--- config.mk ---
export PLATFORM = asap7
export DESIGN_NAME = feedback_enable_sequencer
export DESIGN_NICKNAME = d
export VERILOG_FILES = /design/src/rtl/feedback_enable_sequencer.sv
export SDC_FILE = /design/constraint.sdc
export NUM_CORES = 1
export LEC_CHECK = 0
export ABC_AREA = 1
export BUFFER_PORTS_ARGS = -buffer_cell BUFx4_ASAP7_75t_R
export CAP_MARGIN = 10
export CORE_MARGIN = 2
export CORE_UTILIZATION = 40
export CORNER = TC
export CTS_BUF_LIST = BUFx8_ASAP7_75t_R
export CTS_CLUSTER_DIAMETER = 25
export CTS_CLUSTER_SIZE = 8
export DETAILED_ROUTE_END_ITERATION = 8
export PLACE_DENSITY = 0.62
export SLEW_MARGIN = 10
export SYNTH_ARGS = -nofsm -noshare
export SYNTH_HDL_FRONTEND = slang
export SYNTH_SLANG_ARGS = --single-unit
--- constraint.sdc ---
# times in ps, capacitances in fF
create_clock -name clk -period 460 [get_ports clk]
set_input_delay 46 -clock clk [delete_from_list [all_inputs] [get_ports clk]]
set_output_delay 46 -clock clk [all_outputs]
set_load 2 [all_outputs]
--- src/rtl/feedback_enable_sequencer.sv ---
// feedback_enable_sequencer
// Upstream control stage for the loop-feedback enable path. It raises
// enable_feedback on a start request and waits for the feedback cell to report ok.
// Once ok is seen, it holds the enable for a programmed time and then reports done.
// If ok does not arrive in time, it cools down and retries.
// When the retries are exhausted, or on abort, it reports fail.
// Optional feature macro: FBSEQ_OK_SYNC_EN
//   defined   -> ok_feedback passes through a 2-flop synchronizer (2 cycles of lag)
//   undefined -> ok_feedback is used directly and must be synchronous to clk
module feedback_enable_sequencer #(
   parameter int TIMEOUT   = 200,
   parameter int HOLD_CYC  = 4,
   parameter int COOL_CYC  = 16,
   parameter int MAX_RETRY = 3,
   parameter int CNT_W     = 8
) (
   input  logic       clk,
   input  logic       rst,
   input  logic       start,
   input  logic       abort,
   input  logic       ok_feedback,
   output logic       enable_feedback,
   output logic       busy,
   output logic       done,
   output logic       fail,
   output logic [1:0] attempt
);

   localparam logic [1:0] S_IDLE = 2'd0;
   localparam logic [1:0] S_ARM  = 2'd1;
   localparam logic [1:0] S_HOLD = 2'd2;
   localparam logic [1:0] S_COOL = 2'd3;

   // Terminal counts: the timer runs 0..N-1 inside each timed state.
   localparam logic [CNT_W-1:0] ARM_LAST  = CNT_W'(TIMEOUT - 1);
   localparam logic [CNT_W-1:0] HOLD_LAST = CNT_W'(HOLD_CYC - 1);
   localparam logic [CNT_W-1:0] COOL_LAST = CNT_W'(COOL_CYC - 1);
   localparam logic [CNT_W-1:0] TIMER_MAX = '1;
   localparam logic [1:0]       LAST_TRY  = 2'(MAX_RETRY);

   logic [1:0]       state_reg,   state_next;
   logic [CNT_W-1:0] timer_reg,   timer_next;
   logic             enable_reg,  enable_next;
   logic             busy_reg,    busy_next;
   logic             done_reg,    done_next;
   logic             fail_reg,    fail_next;
   logic [1:0]       attempt_reg, attempt_next;
   logic             ok_s;

`ifdef FBSEQ_OK_SYNC_EN
   logic [1:0] ok_sync_reg;

   // Two-flop synchronizer for the possibly asynchronous ok level.
   always_ff @(posedge clk) begin
      if (rst) begin
         ok_sync_reg <= 2'b00;
      end else begin
         ok_sync_reg <= {ok_sync_reg[0], ok_feedback};
      end
   end

   assign ok_s = ok_sync_reg[1];
`else
   assign ok_s = ok_feedback;
`endif

   // Next-state logic: abort overrides everything; timers clear on every state change.
   always_comb begin
      state_next   = state_reg;
      timer_next   = timer_reg;
      enable_next  = enable_reg;
      attempt_next = attempt_reg;
      done_next    = 1'b0;
      fail_next    = 1'b0;

      if (abort) begin
         state_next  = S_IDLE;
         timer_next  = '0;
         enable_next = 1'b0;
         fail_next   = (state_reg != S_IDLE);
      end else begin
         case (state_reg)
            S_IDLE: begin
               if (start) begin
                  state_next   = S_ARM;
                  timer_next   = '0;
                  enable_next  = 1'b1;
                  attempt_next = 2'd0;
               end
            end
            S_ARM: begin
               if (ok_s) begin
                  // ok beats a simultaneous timeout
                  state_next = S_HOLD;
                  timer_next = '0;
               end else if (timer_reg == ARM_LAST) begin
                  timer_next  = '0;
                  enable_next = 1'b0;
                  if (attempt_reg < LAST_TRY) begin
                     state_next = S_COOL;
                  end else begin
                     state_next = S_IDLE;
                     fail_next  = 1'b1;
                  end
               end else if (timer_reg != TIMER_MAX) begin
                  timer_next = timer_reg + 1'b1;
               end
            end
            S_HOLD: begin
               // ok_s is deliberately ignored here; a late drop does not abort the hold
               if (timer_reg == HOLD_LAST) begin
                  state_next  = S_IDLE;
                  timer_next  = '0;
                  enable_next = 1'b0;
                  done_next   = 1'b1;
               end else if (timer_reg != TIMER_MAX) begin
                  timer_next = timer_reg + 1'b1;
               end
            end
            default: begin
               // S_COOL
               if (timer_reg == COOL_LAST) begin
                  state_next   = S_ARM;
                  timer_next   = '0;
                  enable_next  = 1'b1;
                  attempt_next = attempt_reg + 2'd1;
               end else if (timer_reg != TIMER_MAX) begin
                  timer_next = timer_reg + 1'b1;
               end
            end
         endcase
      end

      busy_next = (state_next != S_IDLE);
   end

   // State and output registers.
   always_ff @(posedge clk) begin
      if (rst) begin
         state_reg   <= S_IDLE;
         timer_reg   <= '0;
         enable_reg  <= 1'b0;
         busy_reg    <= 1'b0;
         done_reg    <= 1'b0;
         fail_reg    <= 1'b0;
         attempt_reg <= 2'd0;
      end else begin
         state_reg   <= state_next;
         timer_reg   <= timer_next;
         enable_reg  <= enable_next;
         busy_reg    <= busy_next;
         done_reg    <= done_next;
         fail_reg    <= fail_next;
         attempt_reg <= attempt_next;
      end
   end

   assign enable_feedback = enable_reg;
   assign busy            = busy_reg;
   assign done            = done_reg;
   assign fail            = fail_reg;
   assign attempt         = attempt_reg;

endmodule

## Yosys cells after proc, flatten, opt, wreduce, memory -nomap -nowiden

Index checks and enable logic that the tools add are counted.

| word-level totals | value |
|---|---|
| register bits after elaboration | 16 |
| input bits | 5 |
| output and inout port bits | 6 |
| word-level logic and storage cells | 63 |

| cells by class | value |
|---|---|
| $add $sub $neg | 2 |
| $lt $le $gt $ge | 1 |
| equality and inequality tests | 10 |
| mux-type cells | 30 |
| bitwise logic cells | 3 |
| reductions and logical operators | 10 |

Operators by type and width:

| operator | count |
|---|---|
| two-way mux 8 bit | 6 |
| one-hot mux 8 bit (3 select lines) | 1 |
| two-way mux 2 bit | 9 |
| two-way mux 1 bit | 11 |
| adder 8 x 1 -> 8 bit, second input constant | 1 |
| equality test 8 x 2 -> 1 bit, second input constant | 1 |
| equality test 8 x 4 -> 1 bit, second input constant | 1 |
| equality test 8 bit, second input constant | 1 |
| inequality test 2 bit, second input constant | 4 |
| inequality test 8 bit, second input constant | 1 |
| one-hot mux 2 bit (3 select lines) | 1 |
| nonzero test 2 bit | 3 |
| AND reduction 5 bit | 1 |
| one-hot mux 2 bit (2 select lines) | 1 |
| AND reduction 4 bit | 1 |
| nonzero test 4 bit | 1 |
| OR reduction 2 bit | 2 |
| NOT 1 bit | 3 |
| one-hot mux 1 bit (3 select lines) | 1 |
| OR reduction 3 bit | 1 |
| adder 2 x 1 -> 2 bit, second input constant | 1 |
| equality test 2 x 1 -> 1 bit, second input constant | 1 |
| equality test 2 bit, second input constant | 1 |
| logical NOT 2 bit | 1 |
| < comparator 2 bit, second input constant | 1 |

## Longest topological paths before layout

| logic depth | value |
|---|---|
| depth after elaboration | 7 |
| gate-level depth with buffers | 8 |
| mapped depth without buffers | 8 |

## Least setup slack after synthesis

OpenSTA, ideal clock, no wires.

| timing | value |
|---|---|
| path kind | register -> register |
| from | reg timer_reg[4] |
| to | reg timer_reg[1] |
| library setup time | 20.7 ps |
| arrival | 217.0 ps |
| data required time | 439.3 ps |
| setup slack | 222.4 ps |
| stages on the path, launching flop included | 8 |
| clock period less this slack | 237.6 ps |
| cells stage by stage | DFFHQNx1 NAND2x2 INVx2 NAND2x2 OAI21x1 NAND3x2 OAI21x1 NOR2x1 |

| between the ends | value |
|---|---|
| word-level cells in the longest chain between the ends | 5 |

RTL lines:

| item | RTL line | source |
|---|---|---|
| start: declaration | 42 | `logic [CNT_W-1:0] timer_reg, timer_next;` |
| start signal: assignment | 149 | `timer_reg <= timer_next;` |
| inequality test 8 bit | 105, 116, 127 |  |
| two-way mux 8 bit | - |  |
| two-way mux 8 bit | 96 | `end else if (timer_reg == ARM_LAST) begin` |
| two-way mux 8 bit | 92 | `if (ok_s) begin` |
| one-hot mux 8 bit (3 select lines) (*) | 82 | `case (state_reg)` |

Mark *: on every way between the ends. The rest lies on a longest branch, timed or not.
A chain may end at the register's enable or synchronous reset.

## Worst setup path after layout

| timing | value |
|---|---|
| from | reg state_reg[1] |
| to | reg timer_reg[1] |

| between the ends | value |
|---|---|
| word-level cells in the longest chain between the ends | 2 |

RTL lines:

| item | RTL line | source |
|---|---|---|
| start: declaration | 41 | `logic [1:0] state_reg, state_next;` |
| start signal: assignment | 148 | `state_reg <= state_next;` |
| equality test 2 bit (tied with other cells) | 82 |  |
| one-hot mux 8 bit (3 select lines) or inequality test 2 bit (tied branches) | - |  |

Parallel ways exist; a longest one is shown, timed or not.

==> summary.md <==
| Metric | Value |
|---|---|
| Status | complete, no violations |
| Largest net degree at the start of global routing | 12 |
| CORE AREA | 39.6 sq um |
| Yosys warning total | 1 |
| # IOs | 11 |
| Post-DP HPWL | 248 um |
| Cell mode on critical path | NOR2x1 |
| Biggest area consumer among synthesized cells | DFFHQNx1 |
| Final setup viols | 0 |
| Die X | 10.4 um |
| Avg Cell Area, Syn | 0.116 sq um |
| DRT iter0 DRCs | 11 |
| Fin crit share | 56.5% |
| Routed WL | 288 um |
| DR vias/cell | 5.52 |
| Arr. time, crit path | 297 ps |
| P_sw | 22.3 uW |
| Ratio of cells with drive above 1 in the final layout | 22.1% |
| Antenna Violating Nets Remaining | 0 |
| Die area | 109 sq um |
| Crit end category | register |
| Clock transition at path regs | 14 ps |
| Clock Sinks | 16 |
| Startpoint type of the worst setup path | register |
| Nets | 161 |
| Top cell type's share of synthesized area | 28.2% |
| Postcts setup bufs | 0 |
| Dominant cells by area after synthesis | DFFHQNx1, NOR2x1, OAI21x1 |
| Setup Skew | 1.62 ps |
| Req. time, crit path | 497 ps |
| Gr busiest metal | M2 |
| M2 Track Usage GR | 7.52% |
| Slew HR | 64.4% |
| GP Congestion | 0.487 |
| Worst-path maximum fanout | 11 |
| Dpl ws | 198 ps |
| Max VDD drop | 1710 uV |
| Tmin final | 260 ps |
| Root buffer selected by CTS | BUFx8 |
| Global-route wire length before repair | 505 um |
| CTS Buf Count | 3 |
| Critical-path cell list | AND3x1 > NOR2x1 > AND2x2 > AOI21x1 > NOR2x1 |
| Total grt overflow | 0 |
| IO Port Bufs | 10 |
| RSZ-0062 raised after global routing | no |
| Via count | 1,104 |
| Clock buffer depth | 2 |
| P&R area growth vs syn | 16.1% |
| Sequential area share after synthesis | 28.2% |
| Post-cts sizing count | 0 |
| Final hold vios | 0 |
| Drt first pass iters | 2 |
| Leakage | 0.0163 uW |
| Worst slew pin tran | 114 ps |
| Max reg flops | 8 |
| Synthesized flop and latch total | 16 |
| Max-slew violation count | 0 |
| Row count | 23 |
| Max_cap viols | 0 |
| Tightest Hold Check Type | input pin to register |
| Top-count cell post-synth | NOR2x1 |
| Vias in the first global route | 1,118 |
| Die span in y | 10.4 um |
| Main synth FF type | DFFHQNx1 |
| Mapped Cells | 143 |
| Initial core utilization | 41.7% |
| CP max stage cell | DFFHQNx1 |
| Sw Share | 24.4% |
| # H-tree levels | 1 |
| CTS hold repair buffers | 0 |
| DRC viols | 0 |
| Mapped Nets | 148 |
| Inserted Diodes | 0 |
| Internal | 69.4 uW |
| Worst-Skew Late Latency | 44 ps |
| Crit path largest cell delay | 79 ps |
| Worst path top cell family by delay | simple AND/OR/NAND/NOR gates |
| Setup TNS | 0 ps |
| Comb pwr share | 13.7% |
| Cell variety after synth | 17 |
| GRT Overall Usage | 3.49% |
| Global Route M3 Usage | 7.23% |
| Commonest cells post-synth | NOR2x1, INVx1, DFFHQNx1, NAND2x1, OAI21x1 |
| Pwr per Cell Area | 4780 nW/um^2 |
| Final worst slack | 200 ps |
| Buf+Inv Stages, Crit Path | 0 |
| CTS tree | built |
| Clk pwr share | 39.3% |
| Critical path class | register to register |
| Sequential power share | 47.0% |
| FFs w/ async S/R, synth | 0% |
| Global Route M4 Usage | 1.06% |
| Filler Cell Count | 219 |
| Post-Syn Area | 16.5 sq um |
| Wire length per cell | 1.44 um |
| Max frequency | 3.85 GHz |
-- routing by layer --
| layer | vias to the layer above | routed length, um | part of all wire [%] |
|---|---|---|---|
| M1 | 474 | - | - |
| M5 | 0 | 7 | 2.4 |
| M4 | 8 | 12 | 4.2 |
| M6 | 0 | 0 | 0 |
| M7 | - | 0 | 0 |
| M3 | 20 | 148 | 51 |
| M2 | 602 | 120 | 42 |
-- worst register-to-register path: stages (launching register included) --
cell	delay (ps)
DFFHQNx1	79
AND3x1	78
NOR2x1	40
AND2x2	31
AOI21x1	14
NOR2x1	12
-- cell type report --
cell class	instances	area, sq um	share of cell area, %
Clock buffer	3	0.525	2.74
Timing Repair Buffer	10	1.02	5.32
Multi-Input combinational cell	100	10.4	54.4
Sequential cell	16	4.67	24.3
Tap cell	46	1.34	7.00
Inverter	25	1.18	6.16
-- final timing paths --
check                  start              end  slack [ps]  cells after the start
min reg2reg  enable_feedback  enable_feedback          65                      3
min                      rst             fail          21                      2
max             state_reg[1]     timer_reg[1]         200                      5
max reg2reg     state_reg[1]     timer_reg[1]         200                      5
-- cells in the final DEF (no fill, tap or decap) --
cell type	instances
AND2x2	5
AND3x1	8
AO21x1	8
AOI211x1	1
AOI21x1	11
BUFx4	10
BUFx8	3
DFFHQNx1	16
INVx1	19
INVx2	6
NAND2x1	16
NAND2x2	3
NAND3x2	2
NOR2x1	24
NOR2x2	1
NOR3x1	2
OA21x2	4
OAI21x1	15
-- power groups by stage --
stage	sequential (uW)	combinational [uW]	clock, uW
floorplan	44.2	10.2	0
global placement	44.3	12.6	0
detailed placement	44.3	12.7	0
CTS	43.1	12.7	36.3
global route	43.1	13.2	37.6
finish	43.1	12.5	36.0
-- through the flow --
step | instance area (sq um) | power (uW) | util [%] | std cells | hold slack [ps]
final | 19.2 | 91.7 | 48.5 | 200 | 20.7
after global placement | 18.6 | 56.9 | 47.1 | 197 | 64.5
after detailed placement | 18.6 | 57.0 | 47.1 | 197 | 64.7
after CTS | 19.2 | 92.2 | 48.5 | 200 | 21.0
after floorplan | 16.5 | 54.4 | - | 143 | 42.5
after global routing | 19.2 | 94.0 | 48.5 | 200 | 21.5
-- cells by family after synthesis --
kind of cell	count (synthesis)	share of synthesized area [%]
buffers and inverters	27	8.56
AOI/OAI and AO/OA	39	26.1
and+or+nand+nor	61	37.1
DFF	16	28.2
(Power assumes the default switching activity.)
